[src/rtl/img_pkg.sv]
// img_pkg: image geometry, bus widths and the state encoding shared by the
// start/done image engines that sit behind the control unit.
package img_pkg;

    localparam int SRC_W_DEF   = 320;
    localparam int SRC_H_DEF   = 240;
    localparam int SRC_ADDR_W  = 17;
    localparam int DEST_ADDR_W = 19;
    localparam int PIX_W       = 8;

    typedef enum logic [2:0] {
        ST_IDLE,
        ST_ISSUE,
        ST_WAIT,
        ST_W0,
        ST_W1,
        ST_W2,
        ST_W3,
        ST_DONE
    } engine_state_e;

    // Quadrant of the 2x2 dest block written in a given write state:
    // bit 0 selects the right column, bit 1 selects the lower row.
    function automatic logic [1:0] quad_of(input engine_state_e s);
        case (s)
            ST_W1:   return 2'd1;
            ST_W2:   return 2'd2;
            ST_W3:   return 2'd3;
            default: return 2'd0;
        endcase
    endfunction

endpackage

[src/rtl/zoom_addr_gen.sv]
// zoom_addr_gen: source pixel x/y counters plus the source address and the
// dest address of the selected quadrant of the current 2x2 block.
module zoom_addr_gen
    import img_pkg::*;
#(
    parameter int SRC_W = SRC_W_DEF,
    parameter int SRC_H = SRC_H_DEF
) (
    input  logic                   clk,
    input  logic                   reset,
    input  logic                   clear,
    input  logic                   advance,
    input  logic [1:0]             quad,
    output logic                   last_pix,
    output logic [SRC_ADDR_W-1:0]  src_addr,
    output logic [DEST_ADDR_W-1:0] dest_addr
);
    localparam int XW = (SRC_W > 1) ? $clog2(SRC_W) : 1;
    localparam int YW = (SRC_H > 1) ? $clog2(SRC_H) : 1;
    localparam logic [XW-1:0]          X_LAST    = XW'(SRC_W - 1);
    localparam logic [YW-1:0]          Y_LAST    = YW'(SRC_H - 1);
    localparam logic [DEST_ADDR_W-1:0] DEST_ROW  = DEST_ADDR_W'(2 * SRC_W);
    localparam logic [DEST_ADDR_W-1:0] BLOCK_ROW = DEST_ADDR_W'(4 * SRC_W);

    logic [XW-1:0]          x;
    logic [YW-1:0]          y;
    logic [DEST_ADDR_W-1:0] base;

    assign last_pix = (x == X_LAST) && (y == Y_LAST);

    // Raster-order pixel counters; they wrap back to 0 after the last pixel.
    // NOTE: clocked state uses non-blocking assignments so every register
    // samples the pre-edge values of the others.
    always_ff @(posedge clk or negedge reset) begin
        if (!reset) begin
            x <= '0;
            y <= '0;
        end else if (clear) begin
            x <= '0;
            y <= '0;
        end else if (advance) begin
            if (x == X_LAST) begin
                x <= '0;
                y <= (y == Y_LAST) ? '0 : y + YW'(1);
            end else begin
                x <= x + XW'(1);
            end
        end
    end

    // The counters only move after the fourth write, so both addresses are
    // stable from ISSUE to W3 of each pixel.
    assign src_addr  = SRC_ADDR_W'(y) * SRC_ADDR_W'(SRC_W) + SRC_ADDR_W'(x);
    assign base      = DEST_ADDR_W'(y) * BLOCK_ROW + DEST_ADDR_W'({x, 1'b0});
    assign dest_addr = base + DEST_ADDR_W'(quad[0]) + (quad[1] ? DEST_ROW : '0);

endmodule

[src/rtl/zoom2x_engine.sv]
// zoom2x_engine: start/done engine that reads each source pixel once and
// writes it to the 2x2 block it covers in the double-size frame buffer.
module zoom2x_engine
    import img_pkg::*;
#(
    parameter int SRC_W   = SRC_W_DEF,
    parameter int SRC_H   = SRC_H_DEF,
    parameter int SRC_LAT = 1
) (
    input  logic                   clk,
    input  logic                   reset,
    input  logic                   start,
    output logic                   done,
    output logic                   busy,
    output logic [SRC_ADDR_W-1:0]  src_mem_addr,
    input  logic [PIX_W-1:0]       src_mem_data_in,
    output logic [DEST_ADDR_W-1:0] dest_mem_addr,
    output logic [PIX_W-1:0]       dest_mem_data_out,
    output logic                   dest_mem_wr_en
);
    localparam logic [1:0] LAT_LAST = 2'(SRC_LAT - 1);

    engine_state_e          state;
    engine_state_e          state_nxt;
    logic [1:0]             wait_cnt;
    logic [PIX_W-1:0]       pix_reg;
    logic [1:0]             quad;
    logic                   cnt_clear;
    logic                   cnt_advance;
    logic                   capture;
    logic                   last_pix;
    logic [DEST_ADDR_W-1:0] gen_dest_addr;

    assign quad = quad_of(state);

    zoom_addr_gen #(
        .SRC_W (SRC_W),
        .SRC_H (SRC_H)
    ) u_addr_gen (
        .clk       (clk),
        .reset     (reset),
        .clear     (cnt_clear),
        .advance   (cnt_advance),
        .quad      (quad),
        .last_pix  (last_pix),
        .src_addr  (src_mem_addr),
        .dest_addr (gen_dest_addr)
    );

    // FSM state register; reset drops the engine straight back to IDLE.
    always_ff @(posedge clk or negedge reset) begin
        if (!reset) state <= ST_IDLE;
        else        state <= state_nxt;
    end

    // Next state and all outputs, decoded from the registered state.
    // NOTE: every output gets a default first so no path can infer a latch.
    always_comb begin
        state_nxt      = state;
        busy           = 1'b0;
        done           = 1'b0;
        dest_mem_wr_en = 1'b0;
        cnt_clear      = 1'b0;
        cnt_advance    = 1'b0;
        capture        = 1'b0;
        case (state)
            ST_IDLE: begin
                if (start) begin
                    cnt_clear = 1'b1;
                    state_nxt = ST_ISSUE;
                end
            end
            ST_ISSUE: begin
                busy      = 1'b1;
                state_nxt = ST_WAIT;
            end
            ST_WAIT: begin
                busy = 1'b1;
                if (wait_cnt == LAT_LAST) begin
                    capture   = 1'b1;
                    state_nxt = ST_W0;
                end
            end
            ST_W0, ST_W1, ST_W2: begin
                busy           = 1'b1;
                dest_mem_wr_en = 1'b1;
                state_nxt      = engine_state_e'(state + 3'd1);
            end
            ST_W3: begin
                busy           = 1'b1;
                dest_mem_wr_en = 1'b1;
                cnt_advance    = 1'b1;
                state_nxt      = last_pix ? ST_DONE : ST_ISSUE;
            end
            ST_DONE: begin
                done      = 1'b1;
                state_nxt = ST_IDLE;
            end
            default: state_nxt = ST_IDLE;
        endcase
        dest_mem_addr = dest_mem_wr_en ? gen_dest_addr : '0;
    end

    // Latency counter and pixel register: q is captured SRC_LAT cycles
    // after ISSUE and ignored on every other cycle.
    always_ff @(posedge clk or negedge reset) begin
        if (!reset) begin
            wait_cnt <= '0;
            pix_reg  <= '0;
        end else begin
            if (state == ST_ISSUE)     wait_cnt <= '0;
            else if (state == ST_WAIT) wait_cnt <= wait_cnt + 2'd1;
            if (capture) pix_reg <= src_mem_data_in;
        end
    end

    assign dest_mem_data_out = pix_reg;

endmodule

[config.mk]
export PLATFORM = ihp-sg13g2
export DESIGN_NAME = zoom2x_engine
export DESIGN_NICKNAME = d
export VERILOG_FILES = /design/src/rtl/img_pkg.sv /design/src/rtl/zoom_addr_gen.sv /design/src/rtl/zoom2x_engine.sv
export SDC_FILE = /design/constraint.sdc
export NUM_CORES = 1
export LEC_CHECK = 0
export BUFFER_PORTS_ARGS = -buffer_cell sg13g2_buf_2
export CORE_MARGIN = 20
export CORE_UTILIZATION = 50
export CTS_CLUSTER_DIAMETER = 40
export DETAILED_ROUTE_END_ITERATION = 10
export HOLD_SLACK_MARGIN = 0.08
export PLACE_DENSITY_LB_ADDON = 0.08
export SYNTH_ARGS = -nofsm -noshare
export SYNTH_HDL_FRONTEND = slang
export SYNTH_SLANG_ARGS = --single-unit
[constraint.sdc]
create_clock -name clk -period 4 [get_ports clk]
set_input_delay 0 -clock clk [delete_from_list [all_inputs] [get_ports clk]]
set_output_delay 0 -clock clk [all_outputs]
set_load 0.02 [all_outputs]
==> results of run 1 <==
per-layer routing:
metal,up-vias,wire length [um]
Metal1,1483,-
Metal2,1238,5170
Metal3,55,4810
Metal4,0,319
Metal5,-,0
cells in the final DEF, fill, tap and decap left out, drive strengths merged, types with 13 or more instances in the layout:
cell type	n
nor2b	21
xor2	15
nand2	34
o21ai	38
xnor2	30
inv	17
dfrbpq	30
a21oi	22
buf	97
mux2	13
nor2	48
power by group:
part	switching [uW]	internal [uW]	total [uW]
clock network	71.7	83.5	155
registers	1.28	389	391
logic	9.10	12.2	21.3
total	82.1	485	567
area by class of cell:
| type | instances | area [um2] | share of cell area [%] |
|---|---|---|---|
| multi-input cells | 311 | 3210 | 55.3 |
| flip-flops and latches | 30 | 1470 | 25.3 |
| repair buffers | 98 | 905 | 15.6 |
| clock buffers | 9 | 131 | 2.25 |
| inverters | 15 | 81.6 | 1.41 |
| clock inverters | 2 | 10.9 | 0.187 |
path summary, 6_finish.rpt:
| kind | start | endpoint | slack (ns) | depth (start not counted) |
|---|---|---|---|---|
| hold reg to reg | dest_mem_data_out[5] | dest_mem_data_out[5] | 0.32 | 1 |
| setup reg to reg | u_addr_gen.x[2] | u_addr_gen.y[7] | 2.33 | 7 |
| min in group asynchronous | reset | dest_mem_data_out[6] | 0.33 | 2 |
| setup / recovery | u_addr_gen.y[1] | src_mem_addr[15] | 2.02 | 9 |
| hold / removal | dest_mem_data_out[5] | dest_mem_data_out[5] | 0.32 | 1 |
| max in group asynchronous | reset | u_addr_gen.x[8] | 2.94 | 5 |
stage by stage:
stage	util (%)	total power, uW	area (um2)
finish	58.4	567	5810
global route	58.4	588	5810
CTS	58.4	572	5810
detailed placement	55.3	410	5500
global placement	55.3	410	5500
floorplan	-	399	5170
state kept, by name (all words and copies together) (netlist names):
name	flops
state	3
wait_cnt	2
u_addr_gen.x	9
u_addr_gen.y	8
dest_mem_data_out	8
repair_timing:
action	4_1_cts	5_1_grt
gates resized for setup	0	0
hold buffers	10	0
setup endpoints to repair	0	0
endpoints found under the hold margin	11	0
kinds of logic after synthesis:
logic type,after synthesis,share of synthesized area [%]
AND/OR/NAND/NOR,175,29.9
AO/OA/AOI/OAI,78,15.0
buffers and inverters,53,9.47
XOR/XNOR,45,12.6
flip-flops,30,28.4
multiplexers,13,4.56
==> results.toml, run 1 <==
[outcome]
status = "completed"

[global_route]
grt_overflow = 0
grt_pass1_wl_um = 16500
antenna_found_initial = 0
gr-usage-metal2_pct = 18.6
grt_max_degree = 9
grt_pass1_vias = 2743
busiest_layer = "Metal2"
use_metal4_pct = 0
grt_usage_pct = 7.18
metal3_usage_pct = 11.1

[worst_setup_path]
cp-end-kind = "output pin"
arrival_ns = 1.98
startpoint_type = "flip-flop"
criticalPathCategory = "flip-flop to output pin"
path_cells = "buf_1 > xor2_1 > and4_1 > a221oi_1 > nor2_1 > and3_1 > nand2_1 > xor2_1 > buf_2"
critical-path-top-delay-family = "simple AND/OR/NAND/NOR gates"
crit_top_cell = "xor2_1"
critPathMaxStageDelay_ns = 0.33
cp_max_fo = 8
crit_path_top_delay_cell = "xor2_1"
critPathRequiredTime_ns = 4.00
crit_buf_inv = 2

[synth]
synth.most_common_cell = "nor2_1"
syn-instance-count = 394
ys_seq_area_share_pct = 28.4
synth_largest_area_cell = "dfrbpq_1"
yosys.cell_types.count = 32
ys.flop_type = "dfrbpq_1"
synth_area_leaders = "dfrbpq_1 28%, xnor2_1 8.4%, nor2_1 6.7%, o21ai_1 6.7%, nand2_1 4.8%"
ys_seq_elements = 30
syn-mean-instance-area_um2 = 13.1
synth-warning-count = 1
netlist_area_mm2 = 0.00517
yosys.area.top_type_share_pct = 28.4
post_synth_most_frequent_cells = "48 x nor2_1, 38 x o21ai_1, 34 x nand2_1"
syn-num-nets = 405

[die]
design.portCount = 58
die_w_um = 142
start_util_pct = 52.0
rows = 26
tap_cells = 0
die-height_um = 142
dieArea_mm2 = 0.0201
coreArea_mm2 = 0.00995

[finish]
num_antenna_cells = 0
drive_gt1_share_pct = 15.3
final_cell_count_no_fill = 465
fillCellCount = 581
nNetsFinal = 476
area_growth_pct = 12.4

[sta]
worst_slack_ns = 2.02
rsz0062_at_grt = "no"
setup_viol = 0
fin_crit_sh_pct = 49.5
report.final.slew_viol_count = 0
worstMarginPinSlew_ns = 0.332
drv_fanout = 0
setup-tns-final_ns = 0
hold_viol_final = 0
slew_headroom_pct = 86.8
whs_ns = 0.319
fmax_ghz = 0.505
post-route-min-period_ns = 1.98
fin_skew_ns = 0.00716

[pwr]
p_leak_uw = 0.284
peakVddDrop_mv = 1.42
power_density_mw_per_mm2 = 97.7

[clock_network]
post-cts-setup-buffers = 0
clkTransAtPathRegs_ns = 0.04
cts_buffers = 9
cts.sinks = 30
clkLatencyLatePin_ns = 0.22
cts_max_level = 3
cts-root-buf = "buf_4"
tritoncts = "built"
ctsLongestPathBuffers = 2

[routing]
avgViaCountPerCell = 5.97
wl_per_cell_um = 22.2
wl_um = 10300
drt_iter0_markers = 137
drc = 0
firstDrtPassIters = 4
routed-via-count = 2776
final_antenna_net_count = 0

[placement]
place_ws_ns = 2.26
post-place-cells = 444
dp_hpwl_um = 8060
io_buffers = 57
gp_congestion = 0.524

[hold_path]
worstHoldPathType = "flip-flop to flip-flop"

[run]
maxCapViolCount = 0
No activity file was read; power rests on OpenSTA's default activity.
==> run 2: changes to the inputs <==
==> constraint.sdc (replaced) <==
create_clock -name clk -period 1.8 [get_ports clk]
set_input_delay 0 -clock clk [delete_from_list [all_inputs] [get_ports clk]]
set_output_delay 0 -clock clk [all_outputs]
set_load 0.02 [all_outputs]
==> run 2 against run 1 <==
Against the previous run:
- power rose by 120%
- non-clock buffer count rose by 25
- worst hold slack got worse by 0.0022 ns
- final cell count rose by 5.4%
==> results.toml, run 2 (synthesized netlist as in run 1, its figures left out) <==
[outcome]
status = "completed"

[finish]
drive_gt1_share_pct = 18.0
layout_commonest_cell = "buf_2"
multi_input_area_mm2 = 0.00322
finalInstanceArea_mm2 = 0.00603
fillCellCount = 564
nNetsFinal = 501
num_antenna_cells = 0
area_growth_pct = 16.7
seq_area_mm2 = 0.00147
largest_register_ffs = 9
largest_register = "u_addr_gen.x"
final_cell_mix = "68 x buf_2, 46 x nor2_1, 44 x buf_1"

[clock_network]
cts_buffers = 9
cts-root-buf = "buf_4"
cts.sinks = 30
tritoncts = "built"
cts_max_level = 3
clkLatencyLatePin_ns = 0.21
clkTransAtPathRegs_ns = 0.04
ctsLongestPathBuffers = 2

[worst_setup_path]
reg2reg_from = "state[1]"
cp_max_fo = 8
rrSetupSlack_ns = 0.31
arrival_ns = 1.68
r2r.worst_path.cells = 7
critPathRequiredTime_ns = 1.80
startpoint_type = "flip-flop"
cp-end-kind = "output pin"
criticalPathCategory = "flip-flop to output pin"
r2r-end = "state[1]"

[pwr]
power_density_mw_per_mm2 = 207
peakVddDrop_mv = 3.19
p_leak_uw = 0.277

[die]
rows = 26
dieArea_mm2 = 0.0201
die-height_um = 142
die_w_um = 142
design.portCount = 58
coreArea_mm2 = 0.00995
start_util_pct = 52.0
tap_cells = 0

[sta]
worstMarginPinSlew_ns = 0.309
drv_fanout = 0
setup_viol = 0
fmax_ghz = 0.596
fin_crit_sh_pct = 93.2
slew_headroom_pct = 87.7
report.final.slew_viol_count = 0
hold_viol_final = 0
fin_skew_ns = 0.00316
post-route-min-period_ns = 1.68
setup-tns-final_ns = 0

[routing]
routed-via-count = 2891
route.metal3.wl_um = 4910
drt_iter0_markers = 121
avgViaCountPerCell = 5.90
wl_um = 10600
wl_metal4_um = 410
drt-metal2-wl_um = 5250
firstDrtPassIters = 4
wl_per_cell_um = 21.6
drc = 0
final_antenna_net_count = 0

[hold_path]
min_path_cells = 1
worstHoldPathType = "flip-flop to flip-flop"
holdPathEnd = "dest_mem_data_out[3]"
min-delay-start = "dest_mem_data_out[3]"

[placement]
dp_hpwl_um = 8460
gp_congestion = 0.523
place_area_mm2 = 0.00562
io_buffers = 57

[global_route]
grt_pass1_vias = 2892
grt_overflow = 0
grt_max_degree = 9
antenna_found_initial = 0
grt_pass1_wl_um = 16500
grt_usage_pct = 7.09

[run]
maxCapViolCount = 0
[run 2: changes by cell type in the layout (fill, tap and decap cells not counted)]
| cell | delta |
|---|---|
| nor2_1 | -2 |
| a21oi_1 | -1 |
| nor2_2 | +2 |
| buf_4 | +1 |
| dfrbpq_2 | +2 |
| buf_2 | +11 |
| buf_1 | +13 |
| a21oi_2 | +1 |
| dfrbpq_1 | -2 |
[run 2: final cells by class]
class                      instances  area share (%)
multi-input combinational        311            53.4
inverter                          15            1.35
timing repair buffer             123            18.5
clock inverter                     2           0.180
sequential                        30            24.4
clock buffer                       9            2.16
[run 2: how the worst max path moves through the flow]
| stage | start | to | slack [ns] |
|---|---|---|---|
| floorplan | u_addr_gen.y[3] | dest_mem_addr[15] | 0.38 |
| global placement | u_addr_gen.y[4] | dest_mem_addr[15] | 0.27 |
| detailed placement | u_addr_gen.y[4] | dest_mem_addr[15] | 0.25 |
| CTS | u_addr_gen.y[4] | dest_mem_addr[15] | 0.01 |
| global route | u_addr_gen.y[3] | dest_mem_addr[18] | -0.04 |
| finish | u_addr_gen.y[1] | dest_mem_addr[17] | 0.12 |
[run 2: where the power goes]
part           switching [uW]  internal (uW)
registers                2.73            866
logic                    20.2           27.1
clock network             148            185
[run 2: routing by layer]
layer | GRT usage [%] | share of wire, % | up-vias
Metal3 | 11.4 | 46 | 76
Metal2 | 17.6 | 50 | 1276
Metal4 | 0.118 | 3.9 | 4
Metal5 | 0 | 0.047 | -
Metal1 | - | - | 1535
[run 2: worst max-delay path, stage by stage, from the launching register on]
cell      delay (ns)
dfrbpq_2        0.23
buf_2           0.12
buf_1           0.14
nor2_1          0.12
o21ai_1         0.15
a21oi_1         0.09
nor3_2          0.16
buf_1           0.15
nand4_1         0.14
nand2b_1        0.06
buf_2           0.10
[run 2: metrics by stage]
step | cells | total power [uW] | hold slack [ns] | worst slack, ns | util (%)
3_3_place_gp | 460 | 911 | 0.191 | 0.274 | 56.5
4_1_cts | 481 | 1260 | 0.321 | 0.0108 | 59.6
3_5_place_dp | 460 | 911 | 0.193 | 0.253 | 56.5
5_1_grt | 490 | 1290 | 0.318 | -0.0396 | 60.6
6_report | 490 | 1250 | 0.316 | 0.122 | 60.6
2_1_floorplan | 394 | 886 | 0.0970 | 0.380 | -
[run 2: timing repair]
| action | 4_1_cts | 5_1_grt |
|---|---|---|
| hold buffers | 10 | 0 |
| endpoints found under the setup margin | 0 | 16 |
| endpoints found under the hold margin | 12 | 0 |
| setup buffers | 0 | 9 |
| gates resized for setup | 0 | 14 |
